--- src/rtl/fetch_unit.sv ---
// Instruction-fetch front end: owns the PC, keeps at most one request outstanding to a
// multi-cycle instruction memory, and buffers returned words with their PCs in a small
// prefetch queue. Optional performance counters are compiled in with FETCH_PERF_EN.
module fetch_unit #(
  parameter int                DATA_W   = 16,
  parameter int                DEPTH    = 4,
  parameter int                PC_INC   = 2,
  parameter logic [DATA_W-1:0] RESET_PC = '0
) (
  input  logic                   clk,
  input  logic                   rst,
  output logic                   imem_req,
  output logic [DATA_W-1:0]      imem_addr,
  input  logic                   imem_valid,
  input  logic [DATA_W-1:0]      imem_data,
  output logic                   inst_valid,
  output logic [DATA_W-1:0]      inst,
  output logic [DATA_W-1:0]      inst_pc,
  input  logic                   deq_ready,
  input  logic                   redirect,
  input  logic [DATA_W-1:0]      redirect_pc,
  input  logic                   halt,
  output logic [DATA_W-1:0]      pc,
`ifdef FETCH_PERF_EN
  output logic [15:0]            perf_starve,
  output logic [15:0]            perf_flush,
`endif
  output logic [$clog2(DEPTH):0] count
);

  localparam int PTR_W = $clog2(DEPTH);
  localparam int CNT_W = PTR_W + 1;
  localparam logic [CNT_W-1:0] DEPTH_C = CNT_W'(DEPTH);

  typedef enum logic [1:0] {
    S_IDLE,
    S_WAIT,
    S_DROP
  } state_e;

  state_e             state_q, state_d;
  logic [DATA_W-1:0]  pc_q, pc_d;
  logic               req_q, req_d;
  logic [DATA_W-1:0]  addr_q, addr_d;
  logic               halted_q, halted_d;
  logic [PTR_W-1:0]   head_q, head_d;
  logic [PTR_W-1:0]   tail_q, tail_d;
  logic [CNT_W-1:0]   count_q, count_d;

  logic [DATA_W-1:0]  data_mem [DEPTH];
  logic [DATA_W-1:0]  pcs_mem  [DEPTH];

  logic               enq;
  logic               deq_fire;
  logic               halt_eff;
  logic [DATA_W-1:0]  pc_next;
  logic [CNT_W-1:0]   count_after_enq;

  assign deq_fire        = (count_q != '0) && deq_ready;
  assign halt_eff        = halted_q | halt;
  assign pc_next         = pc_q + DATA_W'(PC_INC);
  assign count_after_enq = count_q + CNT_W'(1) - CNT_W'(deq_fire);

  always_comb begin
    // NOTE: every signal gets a default before the case so no path leaves one unassigned (no latches).
    state_d  = state_q;
    pc_d     = pc_q;
    req_d    = req_q;
    addr_d   = addr_q;
    halted_d = halt_eff;
    enq      = 1'b0;

    unique case (state_q)
      S_IDLE: begin
        if (!redirect && !halt_eff && (count_q < DEPTH_C)) begin
          state_d = S_WAIT;
          req_d   = 1'b1;
          addr_d  = pc_q;
        end
      end
      S_WAIT: begin
        if (redirect) begin
          if (imem_valid) begin
            state_d = S_IDLE;
            req_d   = 1'b0;
          end else begin
            state_d = S_DROP;
          end
        end else if (imem_valid) begin
          enq  = 1'b1;
          pc_d = pc_next;
          if (!halt_eff && (count_after_enq < DEPTH_C)) begin
            addr_d = pc_next;
          end else begin
            state_d = S_IDLE;
            req_d   = 1'b0;
          end
        end
      end
      S_DROP: begin
        // The old request keeps imem_req/imem_addr until the memory completes it.
        if (imem_valid) begin
          state_d = S_IDLE;
          req_d   = 1'b0;
        end
      end
      default: begin
        state_d = S_IDLE;
        req_d   = 1'b0;
      end
    endcase

    head_d  = deq_fire ? head_q + PTR_W'(1) : head_q;
    tail_d  = enq      ? tail_q + PTR_W'(1) : tail_q;
    count_d = count_q + CNT_W'(enq) - CNT_W'(deq_fire);

    if (redirect) begin
      pc_d     = redirect_pc;
      halted_d = 1'b0;
      head_d   = '0;
      tail_d   = '0;
      count_d  = '0;
    end
  end

  always_ff @(posedge clk) begin
    if (rst) begin
      state_q  <= S_IDLE;
      pc_q     <= RESET_PC;
      req_q    <= 1'b0;
      addr_q   <= RESET_PC;
      halted_q <= 1'b0;
      head_q   <= '0;
      tail_q   <= '0;
      count_q  <= '0;
    end else begin
      // NOTE: sequential state uses non-blocking assignments so all flops update together.
      state_q  <= state_d;
      pc_q     <= pc_d;
      req_q    <= req_d;
      addr_q   <= addr_d;
      halted_q <= halted_d;
      head_q   <= head_d;
      tail_q   <= tail_d;
      count_q  <= count_d;
    end
  end

  // NOTE: queue storage is not reset; the outputs below are gated by occupancy instead.
  always_ff @(posedge clk) begin
    if (enq) begin
      data_mem[tail_q] <= imem_data;
      pcs_mem[tail_q]  <= addr_q;
    end
  end

  assign imem_req   = req_q;
  assign imem_addr  = addr_q;
  assign inst_valid = (count_q != '0);
  assign inst       = inst_valid ? data_mem[head_q] : '0;
  assign inst_pc    = inst_valid ? pcs_mem[head_q]  : '0;
  assign pc         = pc_q;
  assign count      = count_q;

`ifdef FETCH_PERF_EN
  logic [15:0] perf_starve_q, perf_starve_d;
  logic [15:0] perf_flush_q,  perf_flush_d;

  always_comb begin
    perf_starve_d = perf_starve_q;
    perf_flush_d  = perf_flush_q;
    if (!inst_valid && !halted_q && (perf_starve_q != 16'hFFFF)) begin
      perf_starve_d = perf_starve_q + 16'd1;
    end
    if (redirect && (perf_flush_q != 16'hFFFF)) begin
      perf_flush_d = perf_flush_q + 16'd1;
    end
  end

  always_ff @(posedge clk) begin
    if (rst) begin
      perf_starve_q <= '0;
      perf_flush_q  <= '0;
    end else begin
      perf_starve_q <= perf_starve_d;
      perf_flush_q  <= perf_flush_d;
    end
  end

  assign perf_starve = perf_starve_q;
  assign perf_flush  = perf_flush_q;
`endif

endmodule

--- config.mk ---
export PLATFORM = ihp-sg13g2
export DESIGN_NAME = fetch_unit
export DESIGN_NICKNAME = d
export VERILOG_FILES = /design/src/rtl/fetch_unit.sv
export SDC_FILE = /design/constraint.sdc
export NUM_CORES = 1
export LEC_CHECK = 0
export BUFFER_PORTS_ARGS = -buffer_cell sg13g2_buf_1
export CORE_ASPECT_RATIO = 1.75
export CORE_UTILIZATION = 56
export CTS_CLUSTER_DIAMETER = 200
export DETAILED_ROUTE_END_ITERATION = 16
export GPL_ROUTABILITY_DRIVEN = 0
export PLACE_DENSITY = 0.9
export SYNTH_ARGS = -nofsm -noshare
export SYNTH_HDL_FRONTEND = slang
export SYNTH_SLANG_ARGS = --single-unit
--- constraint.sdc ---
create_clock -name clk -period 2.45 [get_ports clk]
set_input_delay 0.49 -clock clk [delete_from_list [all_inputs] [get_ports clk]]
set_output_delay 0.49 -clock clk [all_outputs]
set_load 0.005 [all_outputs]
--- ihp-sg13g2_excerpts/config.mk ---
# Excerpt of ihp-sg13g2/config.mk
# A value set with ?= is a default, which the design's own settings replace.
export DONT_USE_CELLS += \
sg13g2_lgcp_1 \
sg13g2_sighold \
sg13g2_slgcp_1 \
sg13g2_dfrbp_2
export CORE_MARGIN ?= 17.5
export PLACE_DENSITY ?= 0.65
export MIN_ROUTING_LAYER    ?= Metal2
export MAX_ROUTING_LAYER    ?= Metal5
--- ihp-sg13g2_excerpts/tech.lef ---
# Excerpt of ihp-sg13g2/lef/sg13g2_tech.lef
LAYER Metal1
  TYPE ROUTING ;
  DIRECTION HORIZONTAL ;
  PITCH 0.42 ;
  WIDTH 0.16 ;
END Metal1
LAYER Metal2
  TYPE ROUTING ;
  DIRECTION VERTICAL ;
  PITCH 0.48 ;
  WIDTH 0.20 ;
END Metal2
LAYER Metal3
  TYPE ROUTING ;
  DIRECTION HORIZONTAL ;
  PITCH 0.42 ;
  WIDTH 0.20 ;
END Metal3
LAYER Metal4
  TYPE ROUTING ;
  DIRECTION VERTICAL ;
  PITCH 0.48 ;
  WIDTH 0.20 ;
END Metal4
LAYER Metal5
  TYPE ROUTING ;
  DIRECTION HORIZONTAL ;
  PITCH 0.42 ;
  WIDTH 0.20 ;
END Metal5
# Excerpt of ihp-sg13g2/lef/sg13g2_stdcell.lef
SITE CoreSite
  CLASS CORE ;
  SIZE 0.48 BY 3.78 ;
END CoreSite
--- ihp-sg13g2_excerpts/setRC.tcl ---
# Excerpt of ihp-sg13g2/setRC.tcl
# kohm/um and pF/um, for estimates until the routed wires are extracted.
set_layer_rc -layer Metal2 -resistance 2.53519E-03 -capacitance 1.69121E-04
set_layer_rc -layer Metal3 -resistance 1.54329E-03 -capacitance 1.82832E-04
set_layer_rc -layer Metal4 -resistance 6.31424E-04 -capacitance 1.66454E-04
set_layer_rc -layer Metal5 -resistance 6.84051E-04 -capacitance 8.57431E-05
set_wire_rc -signal -resistance 2.07259E-03 -capacitance 1.73072E-04
set_wire_rc -clock -resistance 2.48603E-03 -capacitance 1.44812E-04
--- ihp-sg13g2_excerpts/cells.lib ---
/* An excerpt, not the whole library; the values are those that the flow read. It holds, for a
   selection of cell families, the type with the most total area after synthesis (run 1). It also
   covers part of the worst setup path after synthesis (run 1). Some of that path's arcs have their
   delay table, with only the index points near the path's slews and loads. Of an arc's conditions,
   only those that set its delay on the path are kept. The other tables are samples, cut to their
   first index points. Other cells, attributes and tables are omitted. */
/* ihp-sg13g2/lib/sg13g2_stdcell_typ_1p20V_25C.lib */
library (sg13g2_stdcell_typ_1p20V_25C) {
  delay_model : table_lookup;
  capacitive_load_unit (1,pf);
  leakage_power_unit : "1pW";
  time_unit : "1ns";
  voltage_unit : "1V";
  nom_temperature : 25;
  nom_voltage : 1.2;
  operating_conditions (sg13g2_stdcell_typ_1p20V_25C) {
    process : 1;
    temperature : 25;
    voltage : 1.2;
  }
  lu_table_template (TIMING_DELAY_7x7ds1) {
    variable_1 : input_net_transition;
    variable_2 : total_output_net_capacitance;
  }
  power_lut_template (passive_POWER_7x1ds1) {
    variable_1 : input_transition_time;
  }
  cell (sg13g2_and2_1) {
    area : 9.072;
    cell_leakage_power : 137.61;
    pin (X) {
      direction : "output";
      function : "(A*B)";
    }
    pin (A) {
      direction : "input";
      capacitance : 0.00254256;
    }
    pin (B) {
      direction : "input";
      capacitance : 0.00253612;
    }
  }
  cell (sg13g2_buf_4) {
    area : 14.5152;
    pin (X) {
      direction : "output";
      function : "A";
      timing () {
        related_pin : "A";
        timing_sense : positive_unate;
        timing_type : combinational;
        cell_fall (TIMING_DELAY_7x7ds1) {
          index_1 ("0.0186, 0.0966");
          index_2 ("0.001, 0.0936, 0.156");
          values ( \
            "0.0624446, 0.126646, 0.162059", \
            "0.0998451, 0.165055, 0.200625" \
          );
        }
      }
    }
    pin (A) {
      direction : "input";
      capacitance : 0.00370215;
    }
  }
  cell (sg13g2_buf_8) {
    area : 23.5872;
    cell_leakage_power : 692.69;
    pin (X) {
      direction : "output";
      function : "A";
      timing () {
        related_pin : "A";
        timing_sense : positive_unate;
        timing_type : combinational;
        cell_rise (TIMING_DELAY_7x7ds1) {
          index_1 ("0.0186, 0.0966, 0.174, 0.3294, 0.6408");
          index_2 ("0.001, 0.1872, 0.312");
          values ( \
            "0.0558704, 0.128711, 0.172578", \
            "0.0936785, 0.167695, 0.211413", \
            "0.118276, 0.194256, 0.23788", \
            "0.153844, 0.234287, 0.277558", \
            "0.202884, 0.292883, 0.335451" \
          );
        }
      }
    }
    pin (A) {
      direction : "input";
      capacitance : 0.00856578;
    }
  }
  cell (sg13g2_dfrbpq_1) {
    area : 48.9888;
    cell_leakage_power : 510.516;
    pin (Q) {
      direction : "output";
      function : "IQ";
    }
    pin (CLK) {
      direction : "input";
      capacitance : 0.00276968;
      internal_power () {
        rise_power (passive_POWER_7x1ds1) {
          index_1 ("0.0186, 0.0966");
          values ( \
            "0.0110468, 0.0106605" \
          );
        }
      }
    }
    pin (D) {
      direction : "input";
      capacitance : 0.00141962;
    }
    pin (RESET_B) {
      direction : "input";
      capacitance : 0.00508666;
    }
    ff (IQ,IQN) {
      clear : "RESET_B'";
      clocked_on : "CLK";
      next_state : "D";
    }
  }
  cell (sg13g2_mux2_1) {
    area : 18.144;
    cell_leakage_power : 246.339;
    pin (X) {
      direction : "output";
      function : "(!S*A0)+(S*A1)";
      timing () {
        related_pin : "S";
        timing_sense : negative_unate;
        timing_type : combinational;
        when : "(A0 * !A1)";
        cell_fall (TIMING_DELAY_7x7ds1) {
          index_1 ("0.0186, 0.0966, 0.174");
          index_2 ("0.001, 0.0234");
          values ( \
            "0.138607, 0.204684", \
            "0.171992, 0.237997", \
            "0.193266, 0.259153" \
          );
        }
      }
    }
    pin (A0) {
      direction : "input";
      capacitance : 0.00278055;
    }
    pin (A1) {
      direction : "input";
      capacitance : 0.00288461;
    }
    pin (S) {
      direction : "input";
      capacitance : 0.00505031;
    }
  }
  cell (sg13g2_nand2b_1) {
    area : 9.072;
    pin (Y) {
      direction : "output";
      function : "!(!A_N*B)";
      timing () {
        related_pin : "A_N";
        timing_sense : positive_unate;
        timing_type : combinational;
        cell_fall (TIMING_DELAY_7x7ds1) {
          index_1 ("0.0186, 0.0966");
          index_2 ("0.001, 0.0234, 0.039");
          values ( \
            "0.0626503, 0.158686, 0.222765", \
            "0.0948581, 0.191487, 0.25572" \
          );
        }
      }
    }
    pin (A_N) {
      direction : "input";
      capacitance : 0.00224218;
    }
    pin (B) {
      direction : "input";
      capacitance : 0.00302537;
    }
  }
  cell (sg13g2_nand3b_1) {
    area : 12.7008;
    pin (Y) {
      direction : "output";
      function : "!(!A_N*B*C)";
      timing () {
        related_pin : "C";
        timing_sense : negative_unate;
        timing_type : combinational;
        cell_fall (TIMING_DELAY_7x7ds1) {
          index_1 ("0.0186, 0.0966");
          index_2 ("0.001, 0.0234");
          values ( \
            "0.0602347, 0.196311", \
            "0.0852217, 0.226951" \
          );
        }
      }
    }
    pin (A_N) {
      direction : "input";
      capacitance : 0.00222256;
    }
    pin (B) {
      direction : "input";
      capacitance : 0.00297309;
    }
    pin (C) {
      direction : "input";
      capacitance : 0.00298984;
    }
  }
  cell (sg13g2_nor3_2) {
    area : 16.3296;
    pin (Y) {
      direction : "output";
      function : "!(A+B+C)";
      timing () {
        related_pin : "C";
        timing_sense : negative_unate;
        timing_type : combinational;
        cell_rise (TIMING_DELAY_7x7ds1) {
          index_1 ("0.0186, 0.0966");
          index_2 ("0.001, 0.0468");
          values ( \
            "0.0462979, 0.253526", \
            "0.0695274, 0.282839" \
          );
        }
      }
    }
    pin (A) {
      direction : "input";
      capacitance : 0.00575969;
    }
    pin (B) {
      direction : "input";
      capacitance : 0.0057518;
    }
    pin (C) {
      direction : "input";
      capacitance : 0.00557185;
    }
  }
  cell (sg13g2_xnor2_1) {
    area : 14.5152;
    cell_leakage_power : 194.767;
    pin (Y) {
      direction : "output";
      function : "!(A^B)";
    }
    pin (A) {
      direction : "input";
      capacitance : 0.00562179;
    }
    pin (B) {
      direction : "input";
      capacitance : 0.00508831;
    }
  }
}
### Word-level counts from Yosys, hierarchy flattened

Memory sizes are Yosys's and may differ from the RTL's. A register that Yosys moved wholly into a read port is not among the register bits.
Cells that the tools add are included.

| operators by class | value |
|---|---|
| $add $sub $neg | 7 |
| $lt $le $gt $ge | 2 |
| eq/ne operators | 9 |
| mux-type cells | 32 |
| bitwise logic cells | 1 |
| reduce and logical (&&, ||, !) cells | 16 |

Operators with widths:

| operator | number |
|---|---|
| two-way mux 16 bit | 9 |
| case mux 16 bit (2 select lines) | 1 |
| two-way mux 2 bit | 10 |
| adder 16 x 2 -> 16 bit, second input constant | 1 |
| two-way mux 1 bit | 10 |
| != test 2 bit, second input constant | 5 |
| < comparator 3 bit, second input constant | 2 |
| != test 3 bit, second input constant | 2 |
| case mux 2 bit (3 select lines) | 1 |
| nonzero test 2 bit | 3 |
| subtractor 3 x 1 -> 3 bit | 2 |
| AND reduction 5 bit | 1 |
| adder 2 x 1 -> 2 bit, second input constant | 2 |
| logical AND 1 bit | 4 |
| AND reduction 4 bit | 1 |
| adder 3 x 1 -> 3 bit | 1 |
| adder 3 x 1 -> 3 bit, second input constant | 1 |
| case mux 1 bit (3 select lines) | 1 |
| AND reduction 3 bit | 1 |
| nonzero test 3 bit | 1 |
| equality test 2 x 1 -> 1 bit, second input constant | 1 |
| equality test 2 bit, second input constant | 1 |
| logical NOT 1 bit | 2 |
| logical NOT 2 bit | 1 |
| 3 further kinds | 3 |

| storage, ports and cells | value |
|---|---|
| register bits | 43 |
| bits in writable memories | 128 |
| bits of input ports | 38 |
| output and inout bits | 69 |
| logic and storage cells | 77 |
| memories | 2 |

Memories:

| name | words | width | rd ports | clocked after memory_dff | write ports | RTL line | text |
|---|---|---|---|---|---|---|---|
| data_mem | 4 | 16 | 1 | 1 | 1 | 50 | `logic [DATA_W-1:0] data_mem [DEPTH];` |
| pcs_mem | 4 | 16 | 1 | 1 | 1 | 51 | `logic [DATA_W-1:0] pcs_mem [DEPTH];` |

### Longest topological paths before layout

Gate-level depths: netlist (run 1).

| logic depth | value |
|---|---|
| word-level depth | 9 |
| depth in mapped cells | 9 |
| depth with buffers taken out | 5 |

### Worst setup path before layout (run 1)

No wires, ideal clock.

| path | value |
|---|---|
| path kind | in2reg |
| start point | input port imem_valid |
| end point | memory pcs_mem[0][10] |
| setup time | 0.122 ns |
| arrival time | 1.429 ns |
| data required time | 2.328 ns |
| setup slack | 0.899 ns |
| stages on the path | 8 |
| path buffers | 4 |
| path through | buf_8 nand3b_1 buf_4 nand2b_1 buf_4 nor3_2 buf_8 mux2_1 |

| between the ends | value |
|---|---|
| cells in the longest elaborated chain, start to end | 5 |

RTL lines:

| item | RTL line | text |
|---|---|---|
| start: declaration | 14 | `input logic imem_valid,` |
| two-way mux 1 bit | 89 | `end else if (imem_valid) begin` |
| two-way mux 1 bit | 82 | `if (redirect) begin` |
| two-way mux 1 bit | 73 | `unique case (state_q)` |
| two-way mux 1 bit | 151 | `if (enq) begin` |
| two-way mux 1 bit (implied by the code) | 153 | `pcs_mem[tail_q] <= addr_q;` |
| end: declaration | 51 |  |

Every way passes these cells.

### The excerpt's cells in the synthesized netlist (run 1)

Cells by type:

| library cell | number | area (um^2) |
|---|---|---|
| dfrbpq_1 | 173 | 8475.1 |
| mux2_1 | 128 | 2322.4 |
| and2_1 | 37 | 335.7 |
| buf_8 | 13 | 306.6 |
| xnor2_1 | 20 | 290.3 |
| nand3b_1 | 5 | 63.5 |
| buf_4 | 4 | 58.1 |
| nor3_2 | 3 | 49.0 |
| nand2b_1 | 5 | 45.4 |
| other types (24) | 247 | 3182.4 |
| total | 635 | 15128.4 |

### Cell delays on the worst setup path before layout (run 1)

No wires, ideal clock.

| start of the path | value |
|---|---|
| path kind | in2reg |
| arrival at the input port | 0.4900 ns |

Arcs:

| library cell | timing arc | edges | input slew (ns) | fanout | output load (pF) | cell delay (ns) | arrival at the output (ns) |
|---|---|---|---|---|---|---|---|
| buf_8 | A->X | rise->rise | 0.0000 | 8 | 0.0249 | 0.0562 | 0.5462 |
| nand3b_1 | C->Y | rise->fall | 0.0250 | 1 | 0.0036 | 0.0778 | 0.6240 |
| buf_4 | A->X | fall->fall | 0.0591 | 9 | 0.0310 | 0.1029 | 0.7268 |
| nand2b_1 | A_N->Y | fall->fall | 0.0394 | 1 | 0.0036 | 0.0822 | 0.8090 |
| buf_4 | A->X | fall->fall | 0.0386 | 8 | 0.0338 | 0.0949 | 0.9038 |
| nor3_2 | C->Y | fall->rise | 0.0408 | 5 | 0.0363 | 0.2140 | 1.1179 |
| buf_8 | A->X | rise->rise | 0.2592 | 10 | 0.0510 | 0.1588 | 1.2767 |
| mux2_1 | S->X | rise->fall | 0.0483 | 1 | 0.0014 | 0.1526 | 1.4293 |

| at the end point | value |
|---|---|
| arrival time | 1.4293 ns |
| data required time | 2.3280 ns |
| setup slack | 0.8987 ns |

==> impl_results.md, run 1 <==
- Starting Density: 56.7%
- Post-Syn Area: 15100 um2
- Worst-margin pin slew: 320 ps
- Pre-Repair DR Iteration Count: 4
- Mapped Cells: 635
- Min cycle time layout: 2080 ps
- Most used DFF post-synth: dfrbpq_1
- Die area: 40200 um2
- Hold crit path type: in -> reg
- R2R setup slack: 800 ps
- Synthesis Warnings: 1
- Failing checks: max-fanout violations
- Share of cells above drive strength 1: 6.45%
- Setup TNS Final: 0 ps
- Skew final: 8.66 ps
- Final ANT Viol Nets: 0
- Syn avg cell area: 23.8 um2
- Iter 0 DRT Violations: 231
- Fillers: 1139
- Cell Count, Final, Fillers Out: 977
- Worst relative slew slack: 87.3%
- Cts bufs inserted: 49
- Unrepaired setup endpoints after global routing: no
- Ant diodes: 0
- I/O pin total: 107
- Max-Cap Viols: 0
- Clock transition at path regs: 30 ps
- Yosys cell types: 33
- Pin count of the biggest net entering global routing: 17
- Setup Crit Path Kind: reg -> out
- Area growth syn-to-layout: 22.3%
- Max Clock Freq: 0.480 GHz
- Worst EP required: 1960 ps
- Vias in the first global route: 5981
- Part of the Yosys area used for sequential elements: 56.0%
- Metal2 Routed Length: 15400 um
- Synthesized flop and latch total: 173
- CTS root buf: buf_8
- Worst VDD drop: 5.31 mV
- First-pass GRT wire length: 41900 um
- Yosys top cell area share: 56.0%
- Antenna violations before repair: 0
- Crit-path max FO: 7
- Most instantiated library cell after synthesis: dfrbpq_1
- Gr usage total: 9.04%
- DP Cell Count: 915
- Die Height: 252 um
- Top cell types by occurrence after synthesis: dfrbpq_1, mux2_1, and2_1
- Cts repair resizes: 0
- Final setup fails: 0
- H-tree depth: 5
- Detailed Route WL: 26700 um
- DR WL Metal3: 10600 um
- Congestion Overflow GR: 0
- Tap cells: 0
- Port Buffers: 106
- CTS max path bufs: 3
- Area occupied by multi-input gates: 5990 um2
- Die X: 159 um
- Max-fanout violation count: 1
- Nets: 1004
- Via count: 5576
- Final period utilization: 85.0%
- CP Capture Type: primary output
- Status: finished with violations
- FF+latch area: 8480 um2
- Num rows: 57
- Post-DP HPWL: 19700 um
- Synth area leader: dfrbpq_1
- Vias per inst: 5.71
- Critical Path Source Type: flop
- Area contributors post-synth: dfrbpq_1, mux2_1, mux4_1
- Slew Limit Fails: 0
- Lkg Pwr: 638 nW
- Crit path arrival time: 1590 ps
- Power Density: 395 nW/um2
- Core Region: 26700 um2
- CTS sink cnt: 173
- Skew-Pair Late Insertion Delay: 370 ps
- Drt drc: 0
- Final hold vios: 0
- Post-CTS setup buffer count: 0
- Hold-fix buffers, CTS: 0
- Drt wl/cell: 27.3 um
- CTS tree: built
- DR WL Metal4: 661 um
==> flip-flops by register name, summed over array words and instances (netlist names), 2 cells and up, named ones only <==
| register | flops |
|---|---|
| head_q | 2 |
| state_q | 2 |
| pcs_mem | 64 |
| count | 3 |
| pc | 16 |
| imem_addr | 16 |
| data_mem | 64 |
| tail_q | 2 |
==> critical path, cell delays in order (launching register included) <==
cell	delay (ps)
dfrbpq_1	320
buf_2	240
buf_4	200
mux4_1	290
and2_1	100
buf_1	70
==> cells by family after synthesis <==
group / after synthesis / share of synthesized area (%)
XOR/XNOR: 33 / 3.17
other: 1 / 0.0480
AO/OA/AOI/OAI: 48 / 3.25
buffers and inverters: 56 / 4.34
flip-flops: 173 / 56.0
multiplexers: 160 / 23.4
AND/OR/NAND/NOR: 164 / 9.76
==> layout make-up <==
| cell class | instances | share of cell area (%) |
|---|---|---|
| inverters | 7 | 0.206 |
| tie cells | 173 | 6.78 |
| multi-input cells | 405 | 32.4 |
| repair buffers | 157 | 6.33 |
| clock inverters | 13 | 0.382 |
| clock buffers | 49 | 8.13 |
| flip-flops and latches | 173 | 45.8 |
==> power by group <==
group | internal, mW | total (mW) | switching (mW)
sequential | 4.02 | 4.10 | 0.0806
combinational | 0.192 | 0.335 | 0.143
clock | 1.95 | 2.88 | 0.927
==> layout by cell type (no fill, tap or decap), types with 22 or more instances in the layout <==
cell / instances
buf_1: 150
nor3_1: 28
mux4_1: 32
mux2_1: 128
nor2_1: 22
a21oi_1: 26
dfrbpq_1: 173
tiehi: 173
buf_8: 34
nand2_1: 30
and2_1: 37
==> routing by layer <==
layer	up-vias	global-route usage, %	share of wire [%]
Metal1	2953	-	-
Metal2	2533	24.9	58
Metal3	90	12.7	40
Metal4	0	0	2.5
Metal5	-	0	0
==> worst paths after layout <==
kind | startpoint | cells past startpoint | end
setup reg to reg | state_q[0] | 6 | data_mem[0][7]
setup / recovery | flop | 5 | inst_pc[4]
hold / removal | redirect_pc[8] | 3 | pc[8]
hold reg to reg | imem_req | 2 | imem_req
==> stage by stage <==
stage	util (%)	area [um2]	worst slack (ps)	hold WS, ps	total power [mW]
3_3_place_gp	63.5	16900	462	302	4.44
5_1_grt	69.4	18500	271	276	7.51
4_1_cts	69.4	18500	335	280	7.33
6_report	69.4	18500	367	299	7.32
3_5_place_dp	63.5	16900	446	298	4.46
2_1_floorplan	-	16400	899	287	4.36
No activity file was read; power rests on OpenSTA's default activity.
==> run 2: changes to the inputs <==
--- a/config.mk
+++ b/config.mk
@@ -7,11 +7,12 @@
 export LEC_CHECK = 0
 export BUFFER_PORTS_ARGS = -buffer_cell sg13g2_buf_1
 export CORE_ASPECT_RATIO = 1.75
-export CORE_UTILIZATION = 56
+export CORE_UTILIZATION = 29
 export CTS_CLUSTER_DIAMETER = 200
 export DETAILED_ROUTE_END_ITERATION = 16
 export GPL_ROUTABILITY_DRIVEN = 0
-export PLACE_DENSITY = 0.9
+export PLACE_DENSITY = 0.56
+export SETUP_SLACK_MARGIN = 0.3
 export SYNTH_ARGS = -nofsm -noshare
 export SYNTH_HDL_FRONTEND = slang
 export SYNTH_SLANG_ARGS = --single-unit
==> run 2 against run 1 <==
The flow still finishes with violations (max-fanout violations). Power increased by 15%. Non-clock buffer count decreased by 3. Sequential power hardly changed. Clock-buffer cell count did not move. First-iteration DRC count down 16%. Via count shrank 4.5%. Die area rose by 74%. Critical path type unchanged. Highest routed layer unchanged. Routed wire length grew 5.7%.
==> impl_results.md, run 2 (same netlist as run 1, synthesis figures left out) <==
- Final hold vios: 0
- Post-DP HPWL: 21400 um
- H-tree depth: 5
- Antenna violations before repair: 0
- Pre-Repair DR Iteration Count: 4
- Crit path to: inst_pc[7]
- Max-fanout violation count: 1
- RR Endpoint: data_mem[3][0]
- Power Density: 438 nW/um2
- Drt drc: 0
- Hold-fix buffers, CTS: 0
- Skew final: 6.78 ps
- Switching share of power: 15.5%
- Congestion Overflow GR: 0
- Net load switching power: 1.31 mW
- Hold crit path type: reg -> reg
- FF-to-FF Start: state_q[0]
- Hold_ws: 313 ps
- Worst VDD drop: 4.45 mV
- Worst relative slew slack: 81.9%
- Iter 0 DRT Violations: 194
- Worst EP required: 1960 ps
- CP Capture Type: primary output
- First-pass GRT wire length: 43300 um
- Vias in the first global route: 6039
- Failing checks: max-fanout violations
- Skew-Pair Late Insertion Delay: 290 ps
- Final period utilization: 81.6%
- Ant diodes: 0
- Cell Count, Final, Fillers Out: 974
- Clock share of power: 47.4%
- CTS root buf: buf_16
- Final ANT Viol Nets: 0
- CP most frequent cell: buf_1
- Post-layout util: 37.5%
- Slew Limit Fails: 0
- CP delay by family, top: buffers and inverters
- Tap cells: 0
- Port Buffers: 106
- Setup TNS Final: 0 ps
- R2R setup slack: 930 ps
- Pint: 7.13 mW
- Setup Crit Path Kind: reg -> out
- Num rows: 79
- CTS sink cnt: 173
- DP Cell Count: 912
- Via count: 5324
- Die area: 70000 um2
- I/O pin total: 107
- Area growth syn-to-layout: 27.5%
- Final setup fails: 0
- Max Clock Freq: 0.500 GHz
- DR WL Metal4: 89 um
- CP bufs+invs: 2
- Worst-margin pin slew: 454 ps
- Largest regs: data_mem x64, pcs_mem x64
- Pin count of the biggest net entering global routing: 17
- Crit path arrival time: 1510 ps
- Number of cells on the critical path: 4
- Nets: 1001
- Worst-path cell chain: buf_1 -> mux4_1 -> and2_1 -> buf_1
- Lkg Pwr: 2130 nW
- Share of cells above drive strength 1: 6.78%
- CTS max path bufs: 3
- Status: finished with violations
- Crit-path max FO: 8
- Die Height: 337 um
- DR WL Metal3: 12100 um
- Slowest CP cell: buf_1
- Max-Cap Viols: 0
- Cts repair resizes: 0
- Detailed Route WL: 28200 um
- Power Total: 8.44 mW
- Metal2 Routed Length: 16000 um
- Min cycle time layout: 2000 ps
- CTS tree: built
- Flop pwr share: 48.6%
- Die X: 208 um
- Critical Path Source Type: flop
- Combinational power share: 4.0%
- Core Region: 51500 um2
- Drt wl/cell: 29.0 um
- Starting Density: 29.4%
- Post-CTS setup buffer count: 0
- Cells on worst reg2reg path: 6
- Unrepaired setup endpoints after global routing: no
- Cts bufs inserted: 49
- Crit path largest cell delay: 400 ps
- Vias per inst: 5.47
- Clock transition at path regs: 20 ps
- Most frequent cells in the layout: dfrbpq_1, tiehi, buf_1, mux2_1, buf_16
- Gr usage total: 5.53%
-- run 2: changes by cell type in the layout (fill, tap and decap cells not counted), sizes merged --
| cell | previous run | this run |
|---|---|---|
| buf | 206 | 203 |
-- run 2: worst min path at each step --
stage / startpoint / end / slack [ps] / depth (start not counted)
3_5_place_dp: pcs_mem[2][5] / pcs_mem[2][5] / 310 / 1
3_3_place_gp: data_mem[2][2] / data_mem[2][2] / 310 / 1
6_report: pcs_mem[1][6] / pcs_mem[1][6] / 310 / 1
5_1_grt: pcs_mem[3][5] / pcs_mem[3][5] / 320 / 1
4_1_cts: data_mem[2][0] / data_mem[2][0] / 320 / 1
2_1_floorplan: pc[0] / pc[0] / 290 / 2
-- run 2: area by class of cell --
type / count / area [um2]
Clock buffer: 49 / 2220
Clock inverter: 13 / 70.8
Fill cell: 3173 / 32200
Inverter: 7 / 38.1
Multi-Input combinational cell: 405 / 5990
Sequential cell: 173 / 8480
Tie cell: 173 / 1260
Timing Repair Buffer: 154 / 1240
-- run 2: power by group through the flow --
| stage | Combinational (mW) | Clock, mW | Sequential, mW |
|---|---|---|---|
| global route | 0.376 | 4.19 | 4.12 |
| floorplan | 0.258 | 0 | 4.10 |
| global placement | 0.334 | 0 | 4.14 |
| finish | 0.335 | 4.00 | 4.11 |
| CTS | 0.338 | 4.06 | 4.11 |
| detailed placement | 0.335 | 0 | 4.14 |
-- run 2: metrics by stage --
step | instance area (um2) | worst slack [ps]
3_5_place_dp | 17000 | 536
5_1_grt | 19300 | 302
6_report | 19300 | 450
4_1_cts | 19300 | 395
3_3_place_gp | 17000 | 543
2_1_floorplan | 16400 | 899
-- run 2: metal layers --
metal	vias up	global-route usage [%]	part of all wire [%]
Metal1	2941	-	-
Metal2	2366	14.1	57
Metal3	17	8.55	43
Metal4	0	0	0.32
Metal5	-	0	0
